[config.mk]
export PLATFORM = asap7
export DESIGN_NAME = alu_seq_flat
export DESIGN_NICKNAME = d
export VERILOG_FILES = /design/src/rtl/alu_seq_if.sv /design/src/rtl/alu_seq.sv /design/src/flat_wrapper.sv
export SDC_FILE = /design/constraint.sdc
export NUM_CORES = 1
export LEC_CHECK = 0
export ABC_CLOCK_PERIOD_IN_PS = 620
export BUFFER_PORTS_ARGS = -buffer_cell BUFx2_ASAP7_75t_R
export CAP_MARGIN = 20
export CORE_MARGIN = 2.5
export CORE_UTILIZATION = 30
export CORNER = BC
export CTS_BUF_LIST = BUFx4_ASAP7_75t_R BUFx8_ASAP7_75t_R BUFx16f_ASAP7_75t_R
export DETAILED_ROUTE_END_ITERATION = 8
export PLACE_DENSITY = 0.57
export SETUP_SLACK_MARGIN = 20.0
export SLEW_MARGIN = 20
export SYNTH_ARGS = -nofsm -noshare
export SYNTH_HDL_FRONTEND = slang
export SYNTH_SLANG_ARGS = --single-unit
[constraint.sdc]
# times in ps, capacitances in fF
create_clock -name clk_i -period 620 [get_ports clk_i]
set_input_delay 0 -clock clk_i [delete_from_list [all_inputs] [get_ports clk_i]]
set_output_delay 0 -clock clk_i [all_outputs]
set_load 1 [all_outputs]
[src/rtl/alu_seq_if.sv]
// Operand/result bundle between the issuing controller, the ALU and the result consumer.
// The master side issues operations and consumes results; the slave side is the ALU.
// Both channels use valid/ready flow control.
interface alu_seq_if #(
  parameter int WIDTH = 8
);
  logic             in_valid_i;
  logic             in_ready_o;
  logic [WIDTH-1:0] a_i;
  logic [WIDTH-1:0] b_i;
  logic [3:0]       op_i;
  logic             out_valid_o;
  logic             out_ready_i;
  logic [WIDTH-1:0] alu_o;
  logic             carry_o;
  logic             ovf_o;
  logic             zero_o;
  logic             neg_o;
  logic             err_o;

  modport master (
    output in_valid_i, a_i, b_i, op_i, out_ready_i,
    input  in_ready_o, out_valid_o, alu_o, carry_o, ovf_o, zero_o, neg_o, err_o
  );

  modport slave (
    input  in_valid_i, a_i, b_i, op_i, out_ready_i,
    output in_ready_o, out_valid_o, alu_o, carry_o, ovf_o, zero_o, neg_o, err_o
  );
endinterface

[src/rtl/alu_seq.sv]
// Handshaked ALU with registered result and an iterative shift-add multiplier.
// Latency: 1 cycle for non-MUL ops, WIDTH cycles for MUL (result valid after edge N+WIDTH).
// Backpressure: a held result stalls intake (in_ready low) until consumed; in_ready is low while multiplying.
module alu_seq #(
  parameter int WIDTH = 8,
  parameter int SHW   = $clog2(WIDTH)
) (
  input logic       clk_i,
  input logic       rst_ni,
  alu_seq_if.slave  bus
);

  localparam logic [3:0] OP_ADD = 4'd0;
  localparam logic [3:0] OP_SUB = 4'd1;
  localparam logic [3:0] OP_SLL = 4'd2;
  localparam logic [3:0] OP_SRL = 4'd3;
  localparam logic [3:0] OP_AND = 4'd4;
  localparam logic [3:0] OP_OR  = 4'd5;
  localparam logic [3:0] OP_XOR = 4'd6;
  localparam logic [3:0] OP_EQL = 4'd7;
  localparam logic [3:0] OP_SRA = 4'd8;
  localparam logic [3:0] OP_LTU = 4'd9;
  localparam logic [3:0] OP_LT  = 4'd10;
  localparam logic [3:0] OP_MUL = 4'd11;

  localparam logic [SHW-1:0] CNT_LAST = SHW'(WIDTH - 1);

  typedef enum logic [1:0] {
    S_IDLE,
    S_BUSY,
    S_DONE
  } state_e;

  state_e state_q, state_d;

  // Result and flag registers
  logic [WIDTH-1:0] res_q;
  logic             carry_q, ovf_q, zero_q, neg_q, err_q;

  // Multiplier working registers
  logic [2*WIDTH-1:0] mcand_q;
  logic [WIDTH-1:0]   mplier_q;
  logic [2*WIDTH-1:0] acc_q;
  logic [SHW-1:0]     cnt_q;
  logic [2*WIDTH-1:0] acc_sum;

  // Combinational single-cycle result
  logic [WIDTH:0]   sum, diff;
  logic [SHW-1:0]   sh;
  logic [WIDTH-1:0] res_d;
  logic             carry_d, ovf_d, err_d;

  // FSM controls
  logic in_ready, accept, load_res, start_mul, mul_done;

  assign in_ready = rst_ni & ((state_q == S_IDLE) | ((state_q == S_DONE) & bus.out_ready_i));
  assign accept   = bus.in_valid_i & in_ready;

  assign sum  = {1'b0, bus.a_i} + {1'b0, bus.b_i};
  assign diff = {1'b0, bus.a_i} - {1'b0, bus.b_i};
  assign sh   = bus.b_i[SHW-1:0];

  // One partial product per cycle: add the shifted multiplicand when the current multiplier bit is set
  assign acc_sum = acc_q + (mplier_q[0] ? mcand_q : '0);

  // Opcode decode and single-cycle datapath; reserved opcodes yield 0 with err set
  always_comb begin
    res_d   = '0;
    carry_d = 1'b0;
    ovf_d   = 1'b0;
    err_d   = 1'b0;
    case (bus.op_i)
      OP_ADD: begin
        res_d   = sum[WIDTH-1:0];
        carry_d = sum[WIDTH];
        ovf_d   = (bus.a_i[WIDTH-1] == bus.b_i[WIDTH-1]) && (sum[WIDTH-1] != bus.a_i[WIDTH-1]);
      end
      OP_SUB: begin
        res_d   = diff[WIDTH-1:0];
        carry_d = diff[WIDTH];
        ovf_d   = (bus.a_i[WIDTH-1] != bus.b_i[WIDTH-1]) && (diff[WIDTH-1] != bus.a_i[WIDTH-1]);
      end
      OP_SLL: res_d = bus.a_i << sh;
      OP_SRL: res_d = bus.a_i >> sh;
      OP_AND: res_d = bus.a_i & bus.b_i;
      OP_OR:  res_d = bus.a_i | bus.b_i;
      OP_XOR: res_d = bus.a_i ^ bus.b_i;
      OP_EQL: res_d = {{(WIDTH-1){1'b0}}, bus.a_i == bus.b_i};
      OP_SRA: res_d = $signed(bus.a_i) >>> sh;
      OP_LTU: res_d = {{(WIDTH-1){1'b0}}, bus.a_i < bus.b_i};
      OP_LT:  res_d = {{(WIDTH-1){1'b0}}, $signed(bus.a_i) < $signed(bus.b_i)};
      OP_MUL: res_d = '0;
      default: err_d = 1'b1;
    endcase
  end

  // State register
  always_ff @(posedge clk_i) begin
    if (!rst_ni) state_q <= S_IDLE;
    else         state_q <= state_d;
  end

  // Next-state and datapath control
  always_comb begin
    state_d   = state_q;
    load_res  = 1'b0;
    start_mul = 1'b0;
    mul_done  = 1'b0;
    case (state_q)
      S_IDLE, S_DONE: begin
        if (accept) begin
          if (bus.op_i == OP_MUL) begin
            start_mul = 1'b1;
            state_d   = S_BUSY;
          end else begin
            load_res = 1'b1;
            state_d  = S_DONE;
          end
        end else if ((state_q == S_DONE) && bus.out_ready_i) begin
          state_d = S_IDLE;
        end
      end
      S_BUSY: begin
        if (cnt_q == CNT_LAST) begin
          mul_done = 1'b1;
          state_d  = S_DONE;
        end
      end
      default: state_d = S_IDLE;
    endcase
  end

  // Result registers and multiplier iteration; reset discards any operation in flight
  always_ff @(posedge clk_i) begin
    if (!rst_ni) begin
      res_q    <= '0;
      carry_q  <= 1'b0;
      ovf_q    <= 1'b0;
      zero_q   <= 1'b0;
      neg_q    <= 1'b0;
      err_q    <= 1'b0;
      mcand_q  <= '0;
      mplier_q <= '0;
      acc_q    <= '0;
      cnt_q    <= '0;
    end else begin
      if (load_res) begin
        res_q   <= res_d;
        carry_q <= carry_d;
        ovf_q   <= ovf_d;
        zero_q  <= (res_d == '0);
        neg_q   <= res_d[WIDTH-1];
        err_q   <= err_d;
      end
      if (start_mul) begin
        mcand_q  <= {{WIDTH{1'b0}}, bus.a_i};
        mplier_q <= bus.b_i;
        acc_q    <= '0;
        cnt_q    <= '0;
      end else if (state_q == S_BUSY) begin
        acc_q    <= acc_sum;
        mcand_q  <= mcand_q << 1;
        mplier_q <= mplier_q >> 1;
        cnt_q    <= cnt_q + 1'b1;
      end
      if (mul_done) begin
        res_q   <= acc_sum[WIDTH-1:0];
        carry_q <= |acc_sum[2*WIDTH-1:WIDTH];
        ovf_q   <= 1'b0;
        zero_q  <= (acc_sum[WIDTH-1:0] == '0);
        neg_q   <= acc_sum[WIDTH-1];
        err_q   <= 1'b0;
      end
    end
  end

  assign bus.in_ready_o  = in_ready;
  assign bus.out_valid_o = (state_q == S_DONE);
  assign bus.alu_o       = res_q;
  assign bus.carry_o     = carry_q;
  assign bus.ovf_o       = ovf_q;
  assign bus.zero_o      = zero_q;
  assign bus.neg_o       = neg_q;
  assign bus.err_o       = err_q;

endmodule
[src/flat_wrapper.sv]
// flat-port wrapper written by rule: the top's interface ports become plain ports
module alu_seq_flat 
#(
  parameter int WIDTH = 8,
  parameter int SHW   = $clog2(WIDTH)
)
  (clk_i, rst_ni, bus_in_valid_i, bus_a_i, bus_b_i, bus_op_i, bus_out_ready_i, bus_in_ready_o, bus_out_valid_o, bus_alu_o, bus_carry_o, bus_ovf_o, bus_zero_o, bus_neg_o, bus_err_o);
  alu_seq_if #(.WIDTH(WIDTH)) bus_i ();
  input logic clk_i;
  input logic rst_ni;
  input wire logic [$bits(bus_i.in_valid_i)-1:0] bus_in_valid_i;
  input wire logic [$bits(bus_i.a_i)-1:0] bus_a_i;
  input wire logic [$bits(bus_i.b_i)-1:0] bus_b_i;
  input wire logic [$bits(bus_i.op_i)-1:0] bus_op_i;
  input wire logic [$bits(bus_i.out_ready_i)-1:0] bus_out_ready_i;
  output wire logic [$bits(bus_i.in_ready_o)-1:0] bus_in_ready_o;
  output wire logic [$bits(bus_i.out_valid_o)-1:0] bus_out_valid_o;
  output wire logic [$bits(bus_i.alu_o)-1:0] bus_alu_o;
  output wire logic [$bits(bus_i.carry_o)-1:0] bus_carry_o;
  output wire logic [$bits(bus_i.ovf_o)-1:0] bus_ovf_o;
  output wire logic [$bits(bus_i.zero_o)-1:0] bus_zero_o;
  output wire logic [$bits(bus_i.neg_o)-1:0] bus_neg_o;
  output wire logic [$bits(bus_i.err_o)-1:0] bus_err_o;
  assign bus_i.in_valid_i = bus_in_valid_i;
  assign bus_i.a_i = bus_a_i;
  assign bus_i.b_i = bus_b_i;
  assign bus_i.op_i = bus_op_i;
  assign bus_i.out_ready_i = bus_out_ready_i;
  assign bus_in_ready_o = bus_i.in_ready_o;
  assign bus_out_valid_o = bus_i.out_valid_o;
  assign bus_alu_o = bus_i.alu_o;
  assign bus_carry_o = bus_i.carry_o;
  assign bus_ovf_o = bus_i.ovf_o;
  assign bus_zero_o = bus_i.zero_o;
  assign bus_neg_o = bus_i.neg_o;
  assign bus_err_o = bus_i.err_o;
  alu_seq #(.WIDTH(WIDTH), .SHW(SHW)) u_core (.clk_i(clk_i), .rst_ni(rst_ni), .bus(bus_i));
endmodule
# ---- After elaboration in Yosys (flattened, before gate mapping)
# Cells that the tools add are included.
dict set report word_totals {
  word_cells 95
  ff_bits 58
  output_inout_bits 15
}
dict set report op_classes {
  n_eq_ne 21
  n_lt_le_gt_ge 2
  shifts 3
  n_mux 30
  reduce_logical 15
  add_sub_neg 4
  n_bitwise 8
}
# op count
set op_table {}
lappend op_table {{8-bit case mux with 11 select lines} 1}
lappend op_table {{8-bit 2-to-1 mux} 6}
lappend op_table {{16-bit adder} 1}
lappend op_table {{4-bit by 3-bit equality test with 1-bit output, second input constant} 4}
lappend op_table {{4-bit equality test, second input constant} 4}
lappend op_table {{8-bit zero test} 2}
lappend op_table {{8-bit < comparator} 2}
lappend op_table {{16-bit 2-to-1 mux} 1}
lappend op_table {{1-bit 2-to-1 mux} 15}
lappend op_table {{12-bit OR reduction} 1}
lappend op_table {{8-bit by 8-bit adder with 9-bit output} 1}
lappend op_table {{8-bit by 8-bit subtractor with 9-bit output} 1}
lappend op_table {{8-bit bitwise AND} 1}
lappend op_table {{4-bit by 2-bit equality test with 1-bit output, second input constant} 2}
lappend op_table {{8-bit equality test} 1}
lappend op_table {{2-bit 2-to-1 mux} 4}
lappend op_table {{8-bit bitwise OR} 1}
lappend op_table {{8-bit OR reduction} 1}
lappend op_table {{8-bit by 3-bit << shifter with 8-bit output} 1}
lappend op_table {{8-bit by 3-bit right shift with 8-bit output} 1}
lappend op_table {{8-bit by 3-bit >>> shifter with 8-bit output} 1}
lappend op_table {{8-bit bitwise XOR} 1}
lappend op_table {{2-bit OR reduction} 3}
lappend op_table {{4-bit by 1-bit equality test with 1-bit output, second input constant} 1}
lappend op_table {{other kinds (18)} 26}

# ---- Longest topological paths before layout
# Gate-level depths: netlist (run 1).
dict set report logic_depth {
  word_depth 9
  depth_mapped 16
  ltp_nobuf 14
}

# ---- Worst setup path after synthesis (run 1)
# Ideal clock, no wire load.
dict set report synth_path {
  path_kind {register -> register}
  start {reg u_core.mplier_q[0]}
  end {reg u_core.zero_q (netlist: u_core.bus.zero_o)}
  t_arrival_ps 302.1
  period_less_slack_ps 317.4
  setup_ps 15.3
  path_stages_with_launch 14
  path_slack_ps 302.6
  path_cell_list {DFFHQNx1 -> BUFx3 -> OR5x1 -> AND5x1 -> OA21x2 -> INVx1 -> FAx1 -> XNOR2x2 -> XNOR2x2 -> INVx1 -> OR4x1 -> NOR3x1 -> AO21x1 -> AO32x2}
}
dict set report synth_via {
  elab_chain_len 4
}
# item line
set synth_lines {}
lappend synth_lines {{from (decl)} alu_seq.sv:42} ;# logic [WIDTH-1:0] mplier_q;
lappend synth_lines {{from (signal assigned)} alu_seq.sv:157} ;# mplier_q <= bus.b_i;
lappend synth_lines {{from (signal assigned)} alu_seq.sv:163} ;# mplier_q <= mplier_q >> 1;
lappend synth_lines {{16-bit 2-to-1 mux} alu_seq.sv:64} ;# assign acc_sum = acc_q + (mplier_q[0] ? mcand_q : '0);
lappend synth_lines {{16-bit adder} alu_seq.sv:64}
lappend synth_lines {{8-bit zero test} alu_seq.sv:170} ;# zero_q <= (acc_sum[WIDTH-1:0] == '0);
lappend synth_lines {{1-bit 2-to-1 mux} alu_seq.sv:166} ;# if (mul_done) begin
lappend synth_lines {{to (signal assigned)} alu_seq.sv:151} ;# zero_q <= (res_d == '0);
lappend synth_lines {{to (signal assigned)} alu_seq.sv:170}
lappend synth_lines {{to (decl)} alu_seq.sv:38} ;# logic carry_q, ovf_q, zero_q, neg_q, err_q;
# No other way between the ends.
# A chain may end at the register's enable or synchronous reset.

# ---- Final worst setup path (run 1)
# Same ends and word-level chain as after synthesis.

==> impl_results.md, run 1 <==
- Startpoint types: register
- Number of port buffers: 38
- Sequential area share after synthesis: 0.183
- Leading post-synthesis cells by cell area: DFFHQNx1 18%, OA211x2 8.5%, NAND2x1 5.6%
- DR pass1 iterations: 4
- Power share of the clock group: 0.328
- Clk buf depth: 2
- Pwr per Cell Area: 3950 nW/um^2
- Antenna fix cells: 0
- Avg WL per Cell: 2.49 um
- CTS clock-pin slew for the worst setup and hold paths: 18 ps
- WL M4: 186 um
- TritonCTS Buffers: 9
- Worst Path Arrival: 398 ps
- Pin count of the biggest net entering global routing: 42
- Critical Path Start: u_core.mplier_q[0]$_SDFFE_PN0P_
- CTS root buffer: BUFx4
- Vias: 7292
- Distinct cells, synth: 48
- # H-tree levels: 3
- HPWL Detailed: 1.72 mm
- Post-synth top area share: 0.183
- Reg power frac: 0.391
- Unrepaired setup endpoints after global routing: no
- Synth warn: 1
- Combinational share of power: 0.282
- Hold Vio Cnt, Final: 0
- Clock skew: 3.69 ps
- First-pass GRT wire length: 3.45 mm
- Die width: 22.4 um
- Post-Route WL: 2.27 mm
- Inst Count DP: 875
- Final period util: 0.577
- HP Class: input port to register
- Async SR Flop Fraction: 0
- Full die area: 501 sq um
- Clk sinks: 57
- Synthesized Nets: 808
- Final setup TNS: 0 ps
- Final min period: 358 ps
- Synth area leader: DFFHQNx1
- DR WL M3: 1.06 mm
- Die Height: 22.4 um
- Syn Area/Cell: 0.117 sq um
- Sequential cell area: 16.6 sq um
- CP Capture Type: register
- Core area: 295 sq um
- Tot Pwr: 376 uW
- M2 Wirelength: 984 um
- Worst-Margin Slew: 132 ps
- FMAX: 2790 MHz
- Final ANT Viol Nets: 0
- Fill count: 1386
- Setup-failing EPs final: 0
- Status: finished, final reports clean
- Drt initial violations: 180
- Synthesized area: 90.7 sq um
- Setup ws final: 262 ps
- Routability cong.: 0.555
- CTS tree: built
- Most instantiated cells after synthesis: 78 x INVx1, 66 x OA211x2, 58 x NAND2x1, 57 x DFFHQNx1
- Gr usage total: 0.0529
- P_leak: 63.4 nW
- DRC Markers: 0
- Ratio of cells with drive above 1 in the final layout: 0.411
- Final Instance Count excl. Fillers: 912
- Starting Density: 0.308
- Number of vias per cell: 8.00
- Worst EP required: 660 ps
- Hold Path Origin: bus_b_i[7]
- Max-slew violation count: 0
- # rows: 63
- Max-Cap Viols: 0
- CP Max Fanout: 41
- Slew headroom: 0.588
- Internal power: 255 uW
- FF+latch count, synth: 57
- Most frequent cell after synthesis: INVx1
- Vias in the first global route: 6238
- Syn Inst Count: 778
- Reg-to-reg critical path startpoint: u_core.mplier_q[0]$_SDFFE_PN0P_
- Nets: 811
- Dpl ws: 234 ps
- Area occupied by multi-input gates: 65.1 sq um
- Layout Utilization: 0.323
- Peak VDD IR: 0.00168 V
- Main synth FF type: DFFHQNx1
- Switching power: 121 uW
- Switching Fraction: 0.322
- IO Pins: 39
- Crit path kind: register to register
- Area grow syn2layout: 4.97%
- Clk Latency, worst-skew pair: 48 ps
- GR Overflow Total: 0
## stage by stage
stage	area (sq um)	hold WS, ps
finish	95.2	4.77
global route	95.2	2.23
CTS	95.2	1.38
detailed placement	91.8	30.9
global placement	91.8	30.7
floorplan	90.7	22.6
## worst max-delay path, cell delays in order, from the launching register on
cell and delay [ps]:
DFFHQNx1 37, BUFx3 43, OR5x1 30, AND5x1 30, OA21x2 21, INVx1 13
FAx1 35, XNOR2x2 32, XNOR2x2 22, INVx1 8, OR4x1 29, NOR3x1 11
AO21x1 15, AO32x2 20
## worst paths after layout
path / end / slack (ps) / cells past startpoint
max reg2reg: u_core.bus.zero_o$_SDFFE_PN0P_ / 262 / 13
min: u_core.mplier_q[7]$_SDFFE_PN0P_ / 5 / 5
max: u_core.bus.zero_o$_SDFFE_PN0P_ / 262 / 13
min reg2reg: u_core.cnt_q[2]$_SDFFE_PP0P_ / 45 / 2
## logic make-up (layout without fill, tap and decap cells)
logic type | count (synthesis) | after routing | share of synthesized area
AO/OA/AOI/OAI | 267 | 267 | 0.362
XOR/XNOR | 41 | 41 | 0.0727
adder cells (fa/ha/maj) | 21 | 21 | 0.0352
buffers and inverters | 149 | 157 | 0.0994
AND/OR/NAND/NOR | 243 | 243 | 0.247
flip-flops | 57 | 57 | 0.183
## per-layer routing
layer	track usage	vias to the layer above	part of all wire
M7	0	-	0
M6	0	0	0
M5	0.0116	0	0.020
M4	0.0119	30	0.082
M3	0.0994	405	0.46
M2	0.133	4103	0.43
M1	-	2754	-
## cell usage in the layout (no fill, tap or decap), drive strengths merged, types with 11 or more instances in the layout
master  netlist  layout
OA211        66      66
XOR2         11      11
AND3         15      15
AO21         56      56
AND2         38      38
NOR2         39      39
MAJ          15      15
AOI211       14      14
OAI21        22      22
XNOR2        30      30
OR4          14      14
INV          80      85
NAND2        59      59
OR3          42      42
AO221        11      11
BUF          69      72
OR2          15      15
OA21         42      42
DFFHQN       57      57
## sequential cells by signal (all words and copies together), names as in the netlist
register	flops
u_core.bus.alu_o	8
u_core.bus.carry_o	1
u_core.bus.err_o	1
u_core.cnt_q	3
u_core.mcand_q	16
u_core.state_q	2
u_core.bus.zero_o	1
u_core.mplier_q	8
u_core.acc_q	16
u_core.bus.ovf_o	1
## power groups by stage
| stage | registers [mW] | clock network (mW) | logic, mW |
|---|---|---|---|
| after floorplan | 0.150 | 0 | 0.0926 |
| after global placement | 0.152 | 0 | 0.103 |
| after detailed placement | 0.152 | 0 | 0.103 |
| after CTS | 0.147 | 0.126 | 0.106 |
| after global routing | 0.147 | 0.130 | 0.110 |
| final | 0.147 | 0.123 | 0.106 |
## timing repair
action	in CTS	in global routing
gates resized for setup	0	0
setup buffers	0	0
endpoints found under the hold margin	19	0
hold buffers	21	0
## area by class of cell
cell class	count	share of cell area
Inverter	80	0.0371
Multi-Input combinational cell	572	0.683
Clock inverter	5	0.00444
Clock buffer	11	0.0149
Timing Repair Buffer	61	0.0470
Tap cell	126	0.0386
Sequential cell	57	0.175
Power figures use the tool's default switching activity.
==> run 2, diff against run 1 <==
--- a/config.mk
+++ b/config.mk
@@ -5,7 +5,7 @@
 export SDC_FILE = /design/constraint.sdc
 export NUM_CORES = 1
 export LEC_CHECK = 0
-export ABC_CLOCK_PERIOD_IN_PS = 620
+export ABC_CLOCK_PERIOD_IN_PS = 367
 export BUFFER_PORTS_ARGS = -buffer_cell BUFx2_ASAP7_75t_R
 export CAP_MARGIN = 20
 export CORE_MARGIN = 2.5
==> constraint.sdc (replaced) <==
# times in ps, capacitances in fF
create_clock -name clk_i -period 367 [get_ports clk_i]
set_input_delay 0 -clock clk_i [delete_from_list [all_inputs] [get_ports clk_i]]
set_output_delay 0 -clock clk_i [all_outputs]
set_load 1 [all_outputs]
==> run 2 against run 1 <==
  * Clock skew decreased by 0.51 ps
  * Register-to-register slack got worse by 220 ps
  * Global-route usage about the same
  * Combinational power increased by 72%
  * Largest power group unchanged
==> impl_results.md, run 2 (synthesized netlist as in run 1, its figures left out) <==
- Clk Latency, worst-skew pair: 48 ps
- Avg WL per Cell: 2.46 um
- Peak VDD IR: 0.00196 V
- Worst reg2reg path depth: 12
- Commonest cells after routing, fill and taps aside: 78 x INVx1, 66 x OA211x2, 60 x BUFx2
- Hold Path Origin: bus_b_i[7]
- FMAX: 3070 MHz
- Final period util: 0.889
- P_leak: 64.7 nW
- Unrepaired setup endpoints after global routing: no
- Max-slew violation count: 0
- Post-Route WL: 2.28 mm
- Worst-Margin Slew: 130 ps
- DRC Markers: 0
- Die width: 22.4 um
- Ratio of cells with drive above 1 in the final layout: 0.422
- Slew headroom: 0.594
- First-pass GRT wire length: 3.46 mm
- Final ANT Viol Nets: 0
- Setup-failing EPs final: 0
- Clk sinks: 57
- Worst EP required: 407 ps
- Final min period: 326 ps
- Hold Vio Cnt, Final: 0
- Pwr per Cell Area: 6490 nW/um^2
- Fill count: 1427
- Die Height: 22.4 um
- CP Capture Type: register
- Setup ws final: 40.8 ps
- TritonCTS Buffers: 9
- HP Class: input port to register
- Routability cong.: 0.560
- Number of vias per cell: 7.87
- CTS root buffer: BUFx4
- Worst Path Arrival: 366 ps
- Vias: 7292
- Starting Density: 0.308
- IO Pins: 39
- CP Max Fanout: 10
- Dpl ws: 39.0 ps
- Critical Path Start: u_core.mplier_q[0]$_SDFFE_PN0P_
- Nets: 826
- Area grow syn2layout: 6.27%
- Status: finished, final reports clean
- Clk buf depth: 2
- Max-Cap Viols: 0
- Pin count of the biggest net entering global routing: 33
- Gr usage total: 0.0530
- Hold Path Cell Cnt: 5
- Post CTS Setup Buffer Count: 0
- CTS clock-pin slew for the worst setup and hold paths: 16 ps
- Final Instance Count excl. Fillers: 927
- # rows: 63
- Startpoint types: register
- Full die area: 501 sq um
- # H-tree levels: 3
- Crit path kind: register to register
- Antenna fix cells: 0
- CTS tree: built
- Clock skew: 3.18 ps
- Core area: 295 sq um
- Final setup TNS: 0 ps
- Most common cell after layout, fill and taps aside: INVx1
- Vias in the first global route: 6230
- GR Overflow Total: 0
- HPWL Detailed: 1.76 mm
- Inst Count DP: 889
- Largest regs: u_core.acc_q: 16 flops, u_core.mcand_q: 16 flops
- Reg-to-reg critical path startpoint: u_core.mplier_q[0]$_SDFFE_PN0P_
- DR pass1 iterations: 3
- Number of port buffers: 38
- Drt initial violations: 245
==> run 2: changes by cell type in the layout (fill, tap and decap cells not counted) <==
cell / before / now
INVx3: 3 / 1
INVx2: 2 / 6
INVx5: 2 / 0
BUFx3: 2 / 16
BUFx2: 59 / 60
==> run 2: area by class of cell <==
class / instances / area (sq um) / share of cell area
Clock buffer: 11 / 1.41 / 0.0147
Clock inverter: 5 / 0.306 / 0.00318
Inverter: 80 / 3.53 / 0.0366
Multi-Input combinational cell: 572 / 65.1 / 0.675
Sequential cell: 57 / 16.6 / 0.172
Tap cell: 126 / 3.67 / 0.0381
Timing Repair Buffer: 76 / 5.77 / 0.0599
==> run 2: worst paths after layout <==
check                                                        to  slack (ps)
worst max-delay path             u_core.bus.zero_o$_SDFFE_PN0P_          41
worst max register to register   u_core.bus.zero_o$_SDFFE_PN0P_          41
worst min-delay path            u_core.mplier_q[7]$_SDFFE_PN0P_           5
worst min register to register     u_core.cnt_q[2]$_SDFFE_PP0P_          45
==> run 2: layer usage <==
metal	wire length (um)	track usage
M3	1060	0.100
M7	0	0
M5	35	0.0108
M4	204	0.0134
M2	980	0.133
M6	0	0
==> run 2: through the flow <==
stage	util	instance area, sq um	hold slack (ps)	total power [mW]
floorplan	-	90.7	22.6	0.410
global placement	0.316	93.0	31.2	0.434
detailed placement	0.316	93.0	31.0	0.434
CTS	0.327	96.4	2.92	0.628
global route	0.327	96.4	4.43	0.643
finish	0.327	96.4	4.64	0.626
==> run 2: power breakdown <==
group          internal, mW  leakage, nW  switching, mW
combinational        0.0876         54.0         0.0943
sequential            0.242         9.38        0.00582
clock                0.0996         1.34         0.0964
total                 0.429         64.7          0.197
==> run 2: repair_timing <==
action / CTS / global route
hold buffers: 22 / 0
endpoints found under the hold margin: 18 / 0
gates resized for setup: 0 / 0
==> run 2: critical path: stages (launching register included) <==
cell and delay [ps]:
DFFHQNx1 59, OR5x1 25, AND5x1 29, OA21x2 21, INVx1 14, FAx1 35
XNOR2x2 32, XNOR2x2 22, INVx1 8, OR4x1 29, NOR3x1 10, AO21x1 14
AO32x2 20
==> run 3, diff against run 2 <==
--- a/config.mk
+++ b/config.mk
@@ -14,6 +14,7 @@
 export CTS_BUF_LIST = BUFx4_ASAP7_75t_R BUFx8_ASAP7_75t_R BUFx16f_ASAP7_75t_R
 export DETAILED_ROUTE_END_ITERATION = 8
 export PLACE_DENSITY = 0.57
+export REMOVE_ABC_BUFFERS = 1
 export SETUP_SLACK_MARGIN = 20.0
 export SLEW_MARGIN = 20
 export SYNTH_ARGS = -nofsm -noshare
==> run 3 against run 2 <==
  * Count of clock-buffer cells in the layout up 1
  * Combinational power about the same
  * Largest power group unchanged
  * Non-clock buffer count down 1
  * Critical endpoint unchanged
  * Largest cell class unchanged
  * Cell area up 0.41%
  * Clock skew down 0.19 ps
==> impl_results.md, run 3 (synthesized netlist as in run 1, its figures left out) <==
- CP cell instances: OR5x1 > AND5x1 > OA21x2 > INVx1 > FAx1 > XNOR2x2 > XNOR2x2 > INVx1 > OR4x1 > NOR3x1 > AO21x1 > AO32x2
- Nets: 825
- Startpoint types: register
- Core area: 295 sq um
- Clk sinks: 57
- Die Height: 22.4 um
- Gr usage total: 0.0536
- Sequential cell area: 16.6 sq um
- Hold Vio Cnt, Final: 0
- Die width: 22.4 um
- Number of port buffers: 38
- WL M4: 170 um
- Dpl ws: 42.1 ps
- Most common cell after layout, fill and taps aside: INVx1
- Full die area: 501 sq um
- Peak VDD IR: 0.00298 V
- CP Capture Type: register
- Layout Utilization: 0.328
- CP Max Fanout: 9
- Routability cong.: 0.587
- Post-Route WL: 2.31 mm
- Vias in the first global route: 6371
- HP Class: input port to register
- Avg WL per Cell: 2.50 um
- Fill count: 1455
- Clk buf depth: 2
- Setup-failing EPs final: 0
- Worst-Margin Slew: 105 ps
- DR WL M3: 1.13 mm
- Final setup TNS: 0 ps
- Critical-path top delay cell: DFFHQNx1
- CP max stage delay: 57 ps
- Clk Latency, worst-skew pair: 47 ps
- DR pass1 iterations: 4
- First-pass GRT wire length: 3.50 mm
- Antenna fix cells: 0
- Max-Cap Viols: 0
- Worst Path Arrival: 364 ps
- Final ANT Viol Nets: 0
- CTS resizes: 0
- Max-slew violation count: 0
- GR Overflow Total: 0
- # H-tree levels: 3
- FMAX: 3080 MHz
- Ratio of cells with drive above 1 in the final layout: 0.421
- Pin count of the biggest net entering global routing: 34
- P_leak: 65.1 nW
- Commonest cells after routing, fill and taps aside: 78 x INVx1, 66 x OA211x2, 58 x NAND2x1, 58 x BUFx2, 57 x DFFHQNx1
- Setup ws final: 42.6 ps
- Tot Pwr: 672 uW
- CTS tree: built
- # rows: 63
- Number of vias per cell: 7.70
- HPWL Detailed: 1.77 mm
- Buf/Inv on CP: 2
- Drt initial violations: 210
- Status: finished, final reports clean
- Area occupied by multi-input gates: 65.1 sq um
- M2 Wirelength: 982 um
- Area grow syn2layout: 6.70%
- Clock skew: 2.98 ps
- Starting Density: 0.308
- Final min period: 324 ps
- Vias: 7134
- Pwr per Cell Area: 6950 nW/um^2
- Crit path kind: register to register
- TritonCTS Buffers: 9
- CTS root buffer: BUFx4
- CTS clock-pin slew for the worst setup and hold paths: 18 ps
- Largest regs: u_core.acc_q: 16 flops, u_core.mcand_q: 16 flops
- Unrepaired setup endpoints after global routing: no
- DRC Markers: 0
- Final period util: 0.884
- Worst EP required: 407 ps
- Slew headroom: 0.673
- Top delay family on crit path: simple AND/OR/NAND/NOR gates
- IO Pins: 39
==> run 3: layout make-up <==
| cell class | count | area share |
|---|---|---|
| Clock inverter | 4 | 0.00301 |
| Sequential cell | 57 | 0.172 |
| Clock buffer | 12 | 0.0194 |
| Inverter | 80 | 0.0365 |
| Multi-Input combinational cell | 572 | 0.672 |
| Timing Repair Buffer | 75 | 0.0591 |
| Tap cell | 126 | 0.0380 |
==> run 3: worst min-delay path: cells and delay by family <==
family                 cells  cell delay (ps)
AOI/OAI and AO/OA          2               24
buffers and inverters      3               38
==> run 3: power by group <==
group | internal, mW | switching [mW] | total (mW)
logic | 0.0878 | 0.0932 | 0.181
registers | 0.242 | 0.00668 | 0.248
clock network | 0.137 | 0.106 | 0.243
total | 0.466 | 0.206 | 0.672
==> run 3: what timing repair did <==
action                                 in CTS  in global routing
endpoints found under the hold margin      17                  0
setup buffers                               0                  0
hold buffers                               20                  0
==> run 3: per-layer routing <==
| layer | global-route usage | part of all wire |
|---|---|---|
| M6 | 0 | 0 |
| M4 | 0.0155 | 0.073 |
| M7 | 0 | 0 |
| M2 | 0.128 | 0.42 |
| M3 | 0.108 | 0.49 |
| M5 | 0.00712 | 0.013 |
==> run 3: through the flow <==
stage,cells,hold WS (ps),area [sq um]
6_report,926,3.50,96.8
5_1_grt,926,2.64,96.8
4_1_cts,926,2.30,96.8
3_5_place_dp,890,33.0,93.1
3_3_place_gp,890,33.5,93.1
2_1_floorplan,709,-0.538,85.2
==> run 3: path summary, 6_finish.rpt <==
path | end | slack (ps) | from | cells past startpoint
setup reg to reg | u_core.bus.zero_o$_SDFFE_PN0P_ | 43 | u_core.mplier_q[0]$_SDFFE_PN0P_ | 12
hold / removal | u_core.mplier_q[2]$_SDFFE_PN0P_ | 4 | bus_b_i[2] | 5
hold reg to reg | u_core.cnt_q[2]$_SDFFE_PP0P_ | 45 | u_core.cnt_q[2]$_SDFFE_PP0P_ | 2
setup / recovery | u_core.bus.zero_o$_SDFFE_PN0P_ | 43 | u_core.mplier_q[0]$_SDFFE_PN0P_ | 12
